[config.mk]
export PLATFORM = ihp-sg13g2
export DESIGN_NAME = lpm_request_arbiter_flat
export DESIGN_NICKNAME = d
export VERILOG_FILES = /design/src/rtl/lpm_request_arbiter_if.sv /design/src/rtl/lpm_request_arbiter.sv /design/src/flat_wrapper.sv
export SDC_FILE = /design/constraint.sdc
export NUM_CORES = 1
export LEC_CHECK = 0
export ABC_AREA = 1
export BUFFER_PORTS_ARGS = -buffer_cell sg13g2_buf_2
export CAP_MARGIN = 5
export CORE_ASPECT_RATIO = 1.2
export CORE_MARGIN = 25
export CORE_UTILIZATION = 25
export CTS_BUF_LIST = sg13g2_buf_8
export DETAILED_ROUTE_END_ITERATION = 10
export PLACE_DENSITY_LB_ADDON = 0.25
export SYNTH_ARGS = -nofsm -noshare
export SYNTH_HDL_FRONTEND = slang
export SYNTH_SLANG_ARGS = --single-unit
[constraint.sdc]
create_clock -name CLK -period 2.3 [get_ports CLK]
set_input_delay 0.345 -clock CLK [delete_from_list [all_inputs] [get_ports CLK]]
set_output_delay 0.345 -clock CLK [all_outputs]
set_load 0.05 [all_outputs]
[src/rtl/lpm_request_arbiter_if.sv]
// Request/response bundle between the host request ports, the round-robin
// arbiter and the downstream pipe-to-method demultiplexer.
interface lpm_request_arbiter_if #(
   parameter int NREQ  = 4,
   parameter int WIDTH = 144,
   parameter int IDW   = $clog2(NREQ)
);
   logic [NREQ-1:0]       req_enq__ENA;
   logic [NREQ*WIDTH-1:0] req_enq_v;
   logic [NREQ-1:0]       req_enq__RDY;
   logic                  out_enq__ENA;
   logic [WIDTH-1:0]      out_enq_v;
   logic [IDW-1:0]        out_id;
   logic                  out_enq__RDY;
   logic [31:0]           msg_count;

   // Requester/consumer side of the arbiter
   modport master (
      output req_enq__ENA, req_enq_v, out_enq__RDY,
      input  req_enq__RDY, out_enq__ENA, out_enq_v, out_id, msg_count
   );

   // Arbiter side
   modport slave (
      input  req_enq__ENA, req_enq_v, out_enq__RDY,
      output req_enq__RDY, out_enq__ENA, out_enq_v, out_id, msg_count
   );
endinterface

[src/rtl/lpm_request_arbiter.sv]
// Round-robin arbiter sharing one LPM request pipe between NREQ requesters.
// Optional macro LPM_ARB_WRITE_PRIORITY_EN: held writes (tag == 1) win arbitration.
module lpm_request_arbiter #(
   parameter int NREQ  = 4,
   parameter int WIDTH = 144,
   parameter int TAG_W = 16,
   parameter int IDW   = $clog2(NREQ)
) (
   input  logic                  CLK,
   input  logic                  RST,
   lpm_request_arbiter_if.slave  bus
);

   logic [NREQ-1:0]  held_q, held_d;
   logic [WIDTH-1:0] hold_v_q [NREQ];
   logic [NREQ-1:0]  cand;
   logic [NREQ-1:0]  grant;
   logic [IDW-1:0]   grant_idx;
   logic             grant_any;
   logic             out_free;
   logic             out_valid_q, out_valid_d;
   logic [WIDTH-1:0] out_data_q, out_data_d;
   logic [IDW-1:0]   out_idr_q, out_idr_d;
   logic [IDW-1:0]   ptr_q, ptr_d;
   logic [31:0]      cnt_q, cnt_d;

   assign out_free = !out_valid_q || bus.out_enq__RDY;

`ifdef LPM_ARB_WRITE_PRIORITY_EN
   logic [NREQ-1:0] held_write;
   always_comb begin
      for (int i = 0; i < NREQ; i++)
         held_write[i] = held_q[i] && (hold_v_q[i][WIDTH-1 -: TAG_W] == TAG_W'(1));
      cand = (held_write != '0) ? held_write : held_q;
   end
`else
   localparam int unused_tag_w = TAG_W;
   assign cand = held_q;
`endif

   // First candidate at or after ptr, wrapping; suppressed while the output stage is blocked.
   always_comb begin
      int           idx;
      logic [IDW-1:0] idx_l;
      idx       = 0;
      idx_l     = '0;
      grant_any = 1'b0;
      grant_idx = '0;
      grant     = '0;
      for (int k = 0; k < NREQ; k++) begin
         idx = int'(ptr_q) + k;
         if (idx >= NREQ) idx = idx - NREQ;
         idx_l = IDW'(idx);
         if (!grant_any && cand[idx_l]) begin
            grant_any = 1'b1;
            grant_idx = idx_l;
         end
      end
      if (!out_free) grant_any = 1'b0;
      if (grant_any) grant[grant_idx] = 1'b1;
   end

   always_comb begin
      held_d      = (held_q & ~grant) | bus.req_enq__ENA;
      out_valid_d = out_valid_q;
      out_data_d  = out_data_q;
      out_idr_d   = out_idr_q;
      ptr_d       = ptr_q;
      cnt_d       = cnt_q;
      if (grant_any) begin
         out_valid_d = 1'b1;
         out_data_d  = hold_v_q[grant_idx];
         out_idr_d   = grant_idx;
         ptr_d       = (grant_idx == IDW'(NREQ - 1)) ? '0 : grant_idx + IDW'(1);
      end else if (out_valid_q && bus.out_enq__RDY) begin
         out_valid_d = 1'b0;
      end
      if (out_valid_q && bus.out_enq__RDY) cnt_d = cnt_q + 32'd1;
   end

   always_ff @(posedge CLK) begin
      if (RST) begin
         held_q      <= '0;
         out_valid_q <= 1'b0;
         out_data_q  <= '0;
         out_idr_q   <= '0;
         ptr_q       <= '0;
         cnt_q       <= '0;
      end else begin
         held_q      <= held_d;
         out_valid_q <= out_valid_d;
         out_data_q  <= out_data_d;
         out_idr_q   <= out_idr_d;
         ptr_q       <= ptr_d;
         cnt_q       <= cnt_d;
      end
   end

   // NOTE: holding registers carry no reset; their contents are only observed while held_q is set.
   always_ff @(posedge CLK) begin
      for (int i = 0; i < NREQ; i++)
         if (bus.req_enq__ENA[i]) hold_v_q[i] <= bus.req_enq_v[i*WIDTH +: WIDTH];
   end

   assign bus.req_enq__RDY = ~held_q | grant;
   assign bus.out_enq__ENA = out_valid_q;
   assign bus.out_enq_v    = out_data_q;
   assign bus.out_id       = out_idr_q;
   assign bus.msg_count    = cnt_q;

endmodule

[src/flat_wrapper.sv]
// flat-port wrapper written by rule: the top's interface ports become plain ports
module lpm_request_arbiter_flat 
#(
   parameter int NREQ  = 4,
   parameter int WIDTH = 144,
   parameter int TAG_W = 16,
   parameter int IDW   = $clog2(NREQ)
)
  (CLK, RST, bus_req_enq__ENA, bus_req_enq_v, bus_out_enq__RDY, bus_req_enq__RDY, bus_out_enq__ENA, bus_out_enq_v, bus_out_id, bus_msg_count);
  lpm_request_arbiter_if #(.NREQ(NREQ), .WIDTH(WIDTH), .IDW(IDW)) bus_i ();
  input  logic CLK;
  input  logic RST;
  input wire logic [$bits(bus_i.req_enq__ENA)-1:0] bus_req_enq__ENA;
  input wire logic [$bits(bus_i.req_enq_v)-1:0] bus_req_enq_v;
  input wire logic [$bits(bus_i.out_enq__RDY)-1:0] bus_out_enq__RDY;
  output wire logic [$bits(bus_i.req_enq__RDY)-1:0] bus_req_enq__RDY;
  output wire logic [$bits(bus_i.out_enq__ENA)-1:0] bus_out_enq__ENA;
  output wire logic [$bits(bus_i.out_enq_v)-1:0] bus_out_enq_v;
  output wire logic [$bits(bus_i.out_id)-1:0] bus_out_id;
  output wire logic [$bits(bus_i.msg_count)-1:0] bus_msg_count;
  assign bus_i.req_enq__ENA = bus_req_enq__ENA;
  assign bus_i.req_enq_v = bus_req_enq_v;
  assign bus_i.out_enq__RDY = bus_out_enq__RDY;
  assign bus_req_enq__RDY = bus_i.req_enq__RDY;
  assign bus_out_enq__ENA = bus_i.out_enq__ENA;
  assign bus_out_enq_v = bus_i.out_enq_v;
  assign bus_out_id = bus_i.out_id;
  assign bus_msg_count = bus_i.msg_count;
  lpm_request_arbiter #(.NREQ(NREQ), .WIDTH(WIDTH), .TAG_W(TAG_W), .IDW(IDW)) u_core (.CLK(CLK), .RST(RST), .bus(bus_i));
endmodule
# Word level (Yosys, flattened, before mapping)

Memories as Yosys holds them, arrays and structs flattened. A register that Yosys moved wholly into a read port is not among the register bits.
Index checks and enable logic that the tools add are counted.

Memories kept: 1
Output and inout port bits: 183
Bits of input ports: 583
Bits in registers: 41
RAM bits: 576
Word-level logic and storage cells: 77

Memories:

| name            | depth | bits a word | rd ports | clocked after Yosys merged registers in | wr ports | line                      | source |
|---|---|---|---|---|---|---|---|
| u_core.hold_v_q | 4     | 144         | 1        | 1                                       | 4        | lpm_request_arbiter.sv:15 | `logic [WIDTH-1:0] hold_v_q [NREQ];` |

Mux-type cells: 35
Order comparisons: 10
Reduce and logical (&&, ||, !) cells: 11
Bitwise operators: 5
$add $sub $neg: 9
Equal/unequal tests: 1

Operators with widths:

| cell                    | number |
|---|---|
| $add A32 B1 Y32 const B | 1 |
| $mux W1                 | 20 |
| $mux W2                 | 9 |
| $lt A2 B3 Y1 const B    | 5 |
| $ge A3 B3 Y1 const B    | 3 |
| $bmux W1 S2             | 4 |
| $not A4 Y4              | 2 |
| $or A4 B4 Y4            | 2 |
| $sub A2 B1 Y2 const B   | 4 |
| $add A2 B2 Y3 const B   | 2 |
| $logic_and A1 B1 Y1     | 5 |
| $and A4 B4 Y4           | 1 |
| $logic_not A1 Y1        | 4 |
| $mux W4                 | 1 |
| $add A2 B1 Y3 const B   | 1 |
| $ge A2 B3 Y1 const B    | 1 |
| $add A2 B1 Y2 const B   | 1 |
| $demux W1 S2            | 1 |
| $eq A2 B2 Y1 const B    | 1 |
| $ge A2 B1 Y1 const B    | 1 |
| $reduce_bool A2 Y1      | 1 |
| $logic_or A1 B1 Y1      | 1 |

# Logic depth before layout (Yosys ltp)

Gate-level depths: netlist of run 1.

Word-level depth: 22
Depth in mapped cells: 19
Gate-level depth less buffers: 15

# Least setup slack after synthesis of run 1

OpenSTA, ideal clock, no wires.

Path type: reg-to-output
Start: register u_core.ptr_q[0]
End: output bus_req_enq__RDY[1]
Path buffers: 3
Path slack: 0.239 ns
Cell stages (with the launch flop): 15
Required time: 1.955 ns
Arrival: 1.716 ns
Path through: dfrbpq_1 > buf_2 > o21ai_1 > nand2b_1 > inv_1 > a21oi_1 > inv_1 > nor3_1 > nand3b_1 > nand2_1 > nor2_1 > buf_2 > inv_1 > buf_2 > o21ai_1

Cells in the longest elaborated chain, start to end: 20
Elaborated cells on any way between the ends: 45
Those cells by class: add/sub (7); order compare (6); mux (24); bitwise (1); reduce/logical (7)

Ends and longest elaborated chain:

| item                                                                   | line                       | source |
|---|---|---|
| start, declared                                                        | lpm_request_arbiter.sv:24  | `logic [IDW-1:0] ptr_q, ptr_d;` |
| start signal, assigned                                                 | lpm_request_arbiter.sv:94  | `ptr_q <= ptr_d;` |
| parallel branches: the longest is 18 deep, another holds $add A2 B1 Y3 | --                         |  |
| $mux W4 (*)                                                            | lpm_request_arbiter.sv:60  | `if (grant_any) grant[grant_idx] = 1'b1;` |
| $or A4 B4 Y4 (*)                                                       | lpm_request_arbiter.sv:105 | `assign bus.req_enq__RDY = ~held_q \| grant;` |
| end, declared                                                          | flat_wrapper.sv:16         | `output wire logic [$bits(bus_i.req_enq__RDY)-1:0] bus_req_enq__RDY;` |

Mark *: on every way between the ends. The select of a mux whose other input is x is not followed.

# Worst setup path in the final report of run 1

Start: register u_core.ptr_q[0]
End: output bus_req_enq__RDY[2]

The elaborated chain is that of the path after synthesis.

==> results of run 1 <==
## worst max-delay path by stage
stage	slack, ns	end	startpoint
finish	-0.01	bus_req_enq__RDY[2]	u_core.ptr_q[0]
CTS	-0.05	bus_req_enq__RDY[0]	u_core.ptr_q[0]
global placement	0.07	u_core.bus.out_enq_v[126]	u_core.ptr_q[0]
detailed placement	0.10	u_core.bus.out_enq_v[126]	u_core.ptr_q[0]
floorplan	0.24	bus_req_enq__RDY[1]	u_core.ptr_q[0]
global route	-0.21	bus_req_enq__RDY[1]	u_core.ptr_q[0]
## logic make-up (layout without fill, tap and decap cells)
family,after synthesis,in the layout,synth area share (%)
AND/OR/NAND/NOR,843,843,11.16
flip-flops,761,761,62.22
AO/OA/AOI/OAI,745,745,11.73
buffers and inverters,544,2168,5.763
multiplexers,300,300,9.085
other,1,761,0.01211
XOR/XNOR,1,1,0.02423
## cell usage after synthesis, drive strengths merged
cell type / instances
nand2: 320
nand3: 6
nand2b: 4
and2: 78
nand3b: 1
xnor2: 1
buf: 219
dfrbpq: 761
nand4: 6
o21ai: 432
a22oi: 150
nor3: 37
nor2b: 6
a21oi: 162
a21o: 1
tiehi: 1
mux2: 300
nor4: 70
nor2: 315
inv: 325
## worst min-delay path, stage by stage
cell	delay, ns
buf_2	0.06
nand2_1	0.04
o21ai_1	0.05
## layer usage
metal	wire length [um]	track usage, %	up-vias
Metal1	-	-	15315
Metal4	4035	0.07907	4
Metal2	95670	18.40	13349
Metal5	22	0	-
Metal3	91400	14.36	502
## stage by stage
stage	cell area, sq um	setup slack (ns)	instances
4_1_cts	82300	-0.04907	5330
2_1_floorplan	65440	0.2390	3955
3_5_place_dp	74180	0.1040	4871
6_report	86480	-0.01252	5579
3_3_place_gp	74180	0.07488	4871
5_1_grt	86480	-0.2092	5579
## repair_timing
item                                    in CTS  in global routing
gates cloned                                 0                  0
endpoints found under the hold margin      276                240
hold buffers                               276                240
pin swaps                                   14                 12
endpoints found under the setup margin       4                122
setup buffers                               46                 21
resized for setup                           31                 33
## flip-flops by register name, summed over array words and instances, names as in the netlist
name / count
u_core.ptr_q: 2
u_core.bus.out_id: 2
u_core.cand: 4
u_core.bus.msg_count: 32
u_core.bus.out_enq_v: 144
u_core.bus.out_enq__ENA: 1
u_core.hold_v_q: 576
## layout make-up
type	count	area [sq um]
clock buffers	130	3066
clock inverters	7	47.17
fillers	14944	151400
inverters	325	1793
multi-input cells	1889	19240
flip-flops and latches	761	37280
tie cells	761	5523
repair buffers	1706	19520
## where the power goes
part	switching, W	internal (W)
registers	0.000780	0.0202
clock network	0.00360	0.00416
logic	0.00891	0.00614
total	0.0133	0.0305
==> flow_metrics.env, run 1 <==
export IMPL_hold_end="u_core.hold_v_q[1][1]"
export IMPL_drive_gt1_share_pct=19.00
export IMPL_final_min_clock_period_ns=2.313
export IMPL_io_pins=766
export IMPL_final_core_util_pct=36.35
export IMPL_rrSetupSlack_ns=0.03
export IMPL_critPathRequiredTime_ns=1.96
export IMPL_dr_pass1_iters=5
export IMPL_hp_class="input pin to flop"
export IMPL_rows=141
export IMPL_netlist_area_leader_share_pct=62.22
export IMPL_final_common_cell="buf_2"
export IMPL_ant_nets=0
export IMPL_violations="fanout limit, setup timing"
export IMPL_cp_num_buf_inv=6
export IMPL_die_y_um=586.3
export IMPL_arrival_ns=1.97
export IMPL_n_antenna_cell=0
export IMPL_holdWs_ns=0.08967
export IMPL_port_buffers=765
export IMPL_nets=6141
export IMPL_drt_iter0_drc=1484
export IMPL_skew_ns=0.02584
export IMPL_cpMostUsedCell="nand2_2"
export IMPL_htreeDepth=4
export IMPL_synth_top_cells_by_area="dfrbpq_1 (62%), mux2_1 (9.1%), o21ai_1 (6.5%)"
export IMPL_status="finished, violations left"
export IMPL_ys_types=26
export IMPL_grt_max_degree=17
export IMPL_synth_seq_cells=761
export IMPL_dp_hpwl_mm=152.3
export IMPL_worst_setup_path_end_kind="output port"
export IMPL_cpPeakStageDelay_ns=0.23
export IMPL_core_sq_um=237900
export IMPL_hold_start="bus_req_enq_v[145]"
export IMPL_clkLatencyLatePin_ns=0.45
export IMPL_synthCells=3195
export IMPL_antenna_found_initial=2
export IMPL_wl_mm=191.1
export IMPL_start_kind="flop"
export IMPL_tns_ns=-0.01252
export IMPL_path_depth=15
export IMPL_grt_usage_pct=8.127
export IMPL_crit_path_cell_trace="buf_8 -> nor2_2 -> a21o_1 -> buf_4 -> nor2_2 -> inv_2 -> nand2_2 -> nor3_2 -> nand3b_1 -> nand2_2 -> buf_2 -> nand2_2 -> buf_8 -> o21ai_1 -> buf_4"
export IMPL_critical_path_class="flop to output port"
export IMPL_tightest_slew_ns=0.3193
export IMPL_fmax_mhz=432.4
export IMPL_fanout_violations=1
export IMPL_start_util_pct=25.18
export IMPL_min_path_cells=3
export IMPL_max_cap_viol_count=0
export IMPL_hold_viol=0
export IMPL_die_x_um=496.9
export IMPL_area_growth_syn_to_layout_pct=44.32
export IMPL_reg2reg_depth=27
export IMPL_p_total_w=0.04376
export IMPL_power_density_nw_per_um2=506.0
export IMPL_post_drt_wl_per_cell_um=34.26
export IMPL_maxSlewViolCount=0
export IMPL_synth_top_area_cell="dfrbpq_1"
export IMPL_slew_headroom_pct=87.26
export IMPL_drc=0
export IMPL_setup_violations=1
export IMPL_yosys_warnings=1
export IMPL_grt_ovfl_total=0
export IMPL_setup_ws_ns=-0.01252
export IMPL_clkTransAtPathRegs_ns=0.04
export IMPL_grt_pass1_vias=30093
export IMPL_clockBufferDepth=3
export IMPL_finalCritPeriodShare_pct=100.5
export IMPL_final_cell_mix="buf_2 (827), tiehi (761), dfrbpq_1 (760)"
export IMPL_netlist_area_sq_um=59920
export IMPL_vias_per_cell=5.229
export IMPL_gp_congestion=0.5852
export IMPL_cp_max_fo=5
export IMPL_vdd_drop_max_mv=9.656
export IMPL_r2r_start="u_core.ptr_q[0]"
export IMPL_cts_buffers=114
export IMPL_die_area_sq_um=291300
export IMPL_root_buffer="buf_8"
export IMPL_rsz0062_at_grt="yes"
export IMPL_leakage_nw=10060
export IMPL_avgSynthCellArea_sq_um=18.75
export IMPL_vias=29170
export IMPL_cp_slowest_cell="dfrbpq_2"
export IMPL_grt_pass1_wl_mm=259.8
export IMPL_cts_tree="done"
export IMPL_r2r_end="u_core.cand[0]"
export IMPL_crit_family="buffers and inverters"
export IMPL_num_tap_cells=0
export IMPL_synth_seq_area_share_pct=62.22
export IMPL_cts_sinks=761
No activity file was read; power rests on OpenSTA's default activity.
==> run 2: changes to the inputs <==
--- a/config.mk
+++ b/config.mk
@@ -15,3 +15,3 @@
 export DETAILED_ROUTE_END_ITERATION = 10
-export PLACE_DENSITY_LB_ADDON = 0.25
+export PLACE_DENSITY = 0.43
 export SYNTH_ARGS = -nofsm -noshare
--- a/constraint.sdc
+++ b/constraint.sdc
@@ -3,2 +3,2 @@
 set_output_delay 0.345 -clock CLK [all_outputs]
-set_load 0.05 [all_outputs]
+set_load 0.01 [all_outputs]
==> flow_metrics.env, run 2 (synthesis results as in run 1) <==
export IMPL_cts_buffers=113
export IMPL_htreeDepth=4
export IMPL_n_antenna_cell=0
export IMPL_fmax_mhz=428.0
export IMPL_stdcell_count=5502
export IMPL_vdd_drop_max_mv=10.00
export IMPL_vias=28607
export IMPL_seqPwrFrac_pct=50.1
export IMPL_rsz0062_at_grt="yes"
export IMPL_min_path_cells=3
export IMPL_r2r_end="u_core.cand[2]"
export IMPL_slew_headroom_pct=87.17
export IMPL_vias_per_cell=5.199
export IMPL_drive_gt1_share_pct=18.83
export IMPL_start_kind="flop"
export IMPL_critPathRequiredTime_ns=1.96
export IMPL_holdWs_ns=0.1098
export IMPL_grt_max_degree=17
export IMPL_max_cap_viol_count=0
export IMPL_dr_pass1_iters=5
export IMPL_io_pins=766
export IMPL_wl_mm=194.9
export IMPL_final_cell_mix="buf_2 (829), tiehi (761), dfrbpq_1 (760)"
export IMPL_maxSlewViolCount=0
export IMPL_die_area_sq_um=291300
export IMPL_final_core_util_pct=35.77
export IMPL_intPower_w=0.02980
export IMPL_grt_pass1_wl_mm=262.1
export IMPL_place_inst=4885
export IMPL_drc=0
export IMPL_start_util_pct=25.18
export IMPL_worst_setup_path_end_kind="output port"
export IMPL_gp_congestion=0.5884
export IMPL_hp_class="input pin to flop"
export IMPL_final_min_clock_period_ns=2.337
export IMPL_violations="fanout limit, setup timing"
export IMPL_die_y_um=586.3
export IMPL_dp_hpwl_mm=157.2
export IMPL_highest_layer="Metal5"
export IMPL_combinationalPowerShare_pct=32.5
export IMPL_metal2Wirelength_mm=98.72
export IMPL_root_buffer="buf_8"
export IMPL_drt_iter0_drc=1311
export IMPL_port_buffers=765
export IMPL_area_growth_syn_to_layout_pct=42.02
export IMPL_post_drt_wl_per_cell_um=35.42
export IMPL_nets=6084
export IMPL_reg2reg_depth=27
export IMPL_grt_usage_pct=8.303
export IMPL_hold_start="bus_req_enq_v[564]"
export IMPL_arrival_ns=1.99
export IMPL_skew_ns=0.02440
export IMPL_final_common_cell="buf_2"
export IMPL_status="finished, violations left"
export IMPL_netSwitchingPower_w=0.01197
export IMPL_post_place_ws_ns=0.07397
export IMPL_grt_ovfl_total=0
export IMPL_hold_end="u_core.hold_v_q[3][132]"
export IMPL_core_sq_um=237900
export IMPL_num_tap_cells=0
export IMPL_critical_path_class="flop to output port"
export IMPL_grt_pass1_vias=29652
export IMPL_antenna_found_initial=4
export IMPL_largest_register="u_core.hold_v_q"
export IMPL_clkTransAtPathRegs_ns=0.04
export IMPL_dr_wl_metal4_mm=2.568
export IMPL_rows=141
export IMPL_ant_nets=0
export IMPL_tightest_slew_ns=0.3217
export IMPL_setup_ws_ns=-0.03669
export IMPL_cp_max_fo=5
export IMPL_finalCritPeriodShare_pct=101.6
export IMPL_clockBufferDepth=3
export IMPL_setup_violations=4
export IMPL_leakage_nw=10080
export IMPL_fanout_violations=1
export IMPL_swShare_pct=28.66
export IMPL_power_density_nw_per_um2=490.9
export IMPL_rrSetupSlack_ns=-0.02
export IMPL_largest_reg_flops=576
export IMPL_clkLatencyLatePin_ns=0.44
export IMPL_die_x_um=496.9
export IMPL_p_clk_share_pct=17.4
export IMPL_cts_sinks=761
export IMPL_tns_ns=-0.08962
export IMPL_hold_viol=0
export IMPL_cts_tree="done"
export IMPL_route_metal3_wl_mm=93.54
export IMPL_r2r_start="u_core.ptr_q[0]"
==> run 2: cell types whose count changed in the layout (fill, tap and decap cells not counted), sizes merged <==
cell and delta:
inv -6, buf -19, dlygate4sd3 -52
==> run 2: how the worst max path moves through the flow <==
stage / startpoint / endpoint
3_5_place_dp: u_core.ptr_q[0] / u_core.bus.out_enq_v[120]
4_1_cts: u_core.ptr_q[0] / bus_req_enq__RDY[2]
5_1_grt: u_core.ptr_q[0] / bus_req_enq__RDY[1]
3_3_place_gp: u_core.ptr_q[0] / u_core.bus.out_enq_v[141]
6_report: u_core.ptr_q[0] / bus_req_enq__RDY[0]
2_1_floorplan: bus_out_enq__RDY / u_core.bus.msg_count[27]
==> run 2: worst max-delay path: stages, from the launching register on <==
cell      delay [ns]
dfrbpq_2        0.21
buf_8           0.08
o21ai_1         0.16
nand2b_1        0.10
inv_2           0.05
a21oi_2         0.04
buf_2           0.10
a21oi_2         0.06
o21ai_1         0.08
nand2_2         0.07
buf_2           0.10
buf_2           0.08
nand2_2         0.06
buf_8           0.09
o21ai_1         0.11
buf_2           0.15
==> run 2: layout make-up <==
| cell class | count | area [sq um] |
|---|---|---|
| Clock buffer | 115 | 2713 |
| Sequential cell | 761 | 37280 |
| Inverter | 325 | 1791 |
| Multi-Input combinational cell | 1889 | 19240 |
| Tie cell | 761 | 5523 |
| Fill cell | 15166 | 152800 |
| Timing Repair Buffer | 1650 | 18540 |
| Clock inverter | 1 | 5.443 |
==> run 2: timing repair <==
| item | CTS | global route |
|---|---|---|
| hold endpoints to repair | 136 | 329 |
| gates resized for setup | 20 | 16 |
| hold buffers | 135 | 329 |
| setup buffers | 29 | 9 |
| pin swaps | 12 | 5 |
| setup endpoints to repair | 4 | 32 |
==> run 2: stage by stage <==
step | total power (W) | cell area, sq um
after floorplan | 0.02735 | 65440
after global placement | 0.03404 | 74370
after detailed placement | 0.03413 | 74370
after CTS | 0.04183 | 79610
after global routing | 0.04419 | 85100
final | 0.04178 | 85100
==> run 2: layer usage <==
metal   vias to the layer above  global-route usage, %
Metal5                        -                      0
Metal4                       10                      0
Metal3                      342                  14.77
Metal2                    13064                  18.76
Metal1                    15191                      -
==> run 2: power by group through the flow <==
stage / registers, W / clock network, W / logic, W
2_1_floorplan: 0.0209 / 0 / 0.00643
3_3_place_gp: 0.0211 / 0 / 0.0129
3_5_place_dp: 0.0211 / 0 / 0.0130
4_1_cts: 0.0209 / 0.00741 / 0.0135
5_1_grt: 0.0210 / 0.00790 / 0.0152
6_report: 0.0209 / 0.00727 / 0.0136
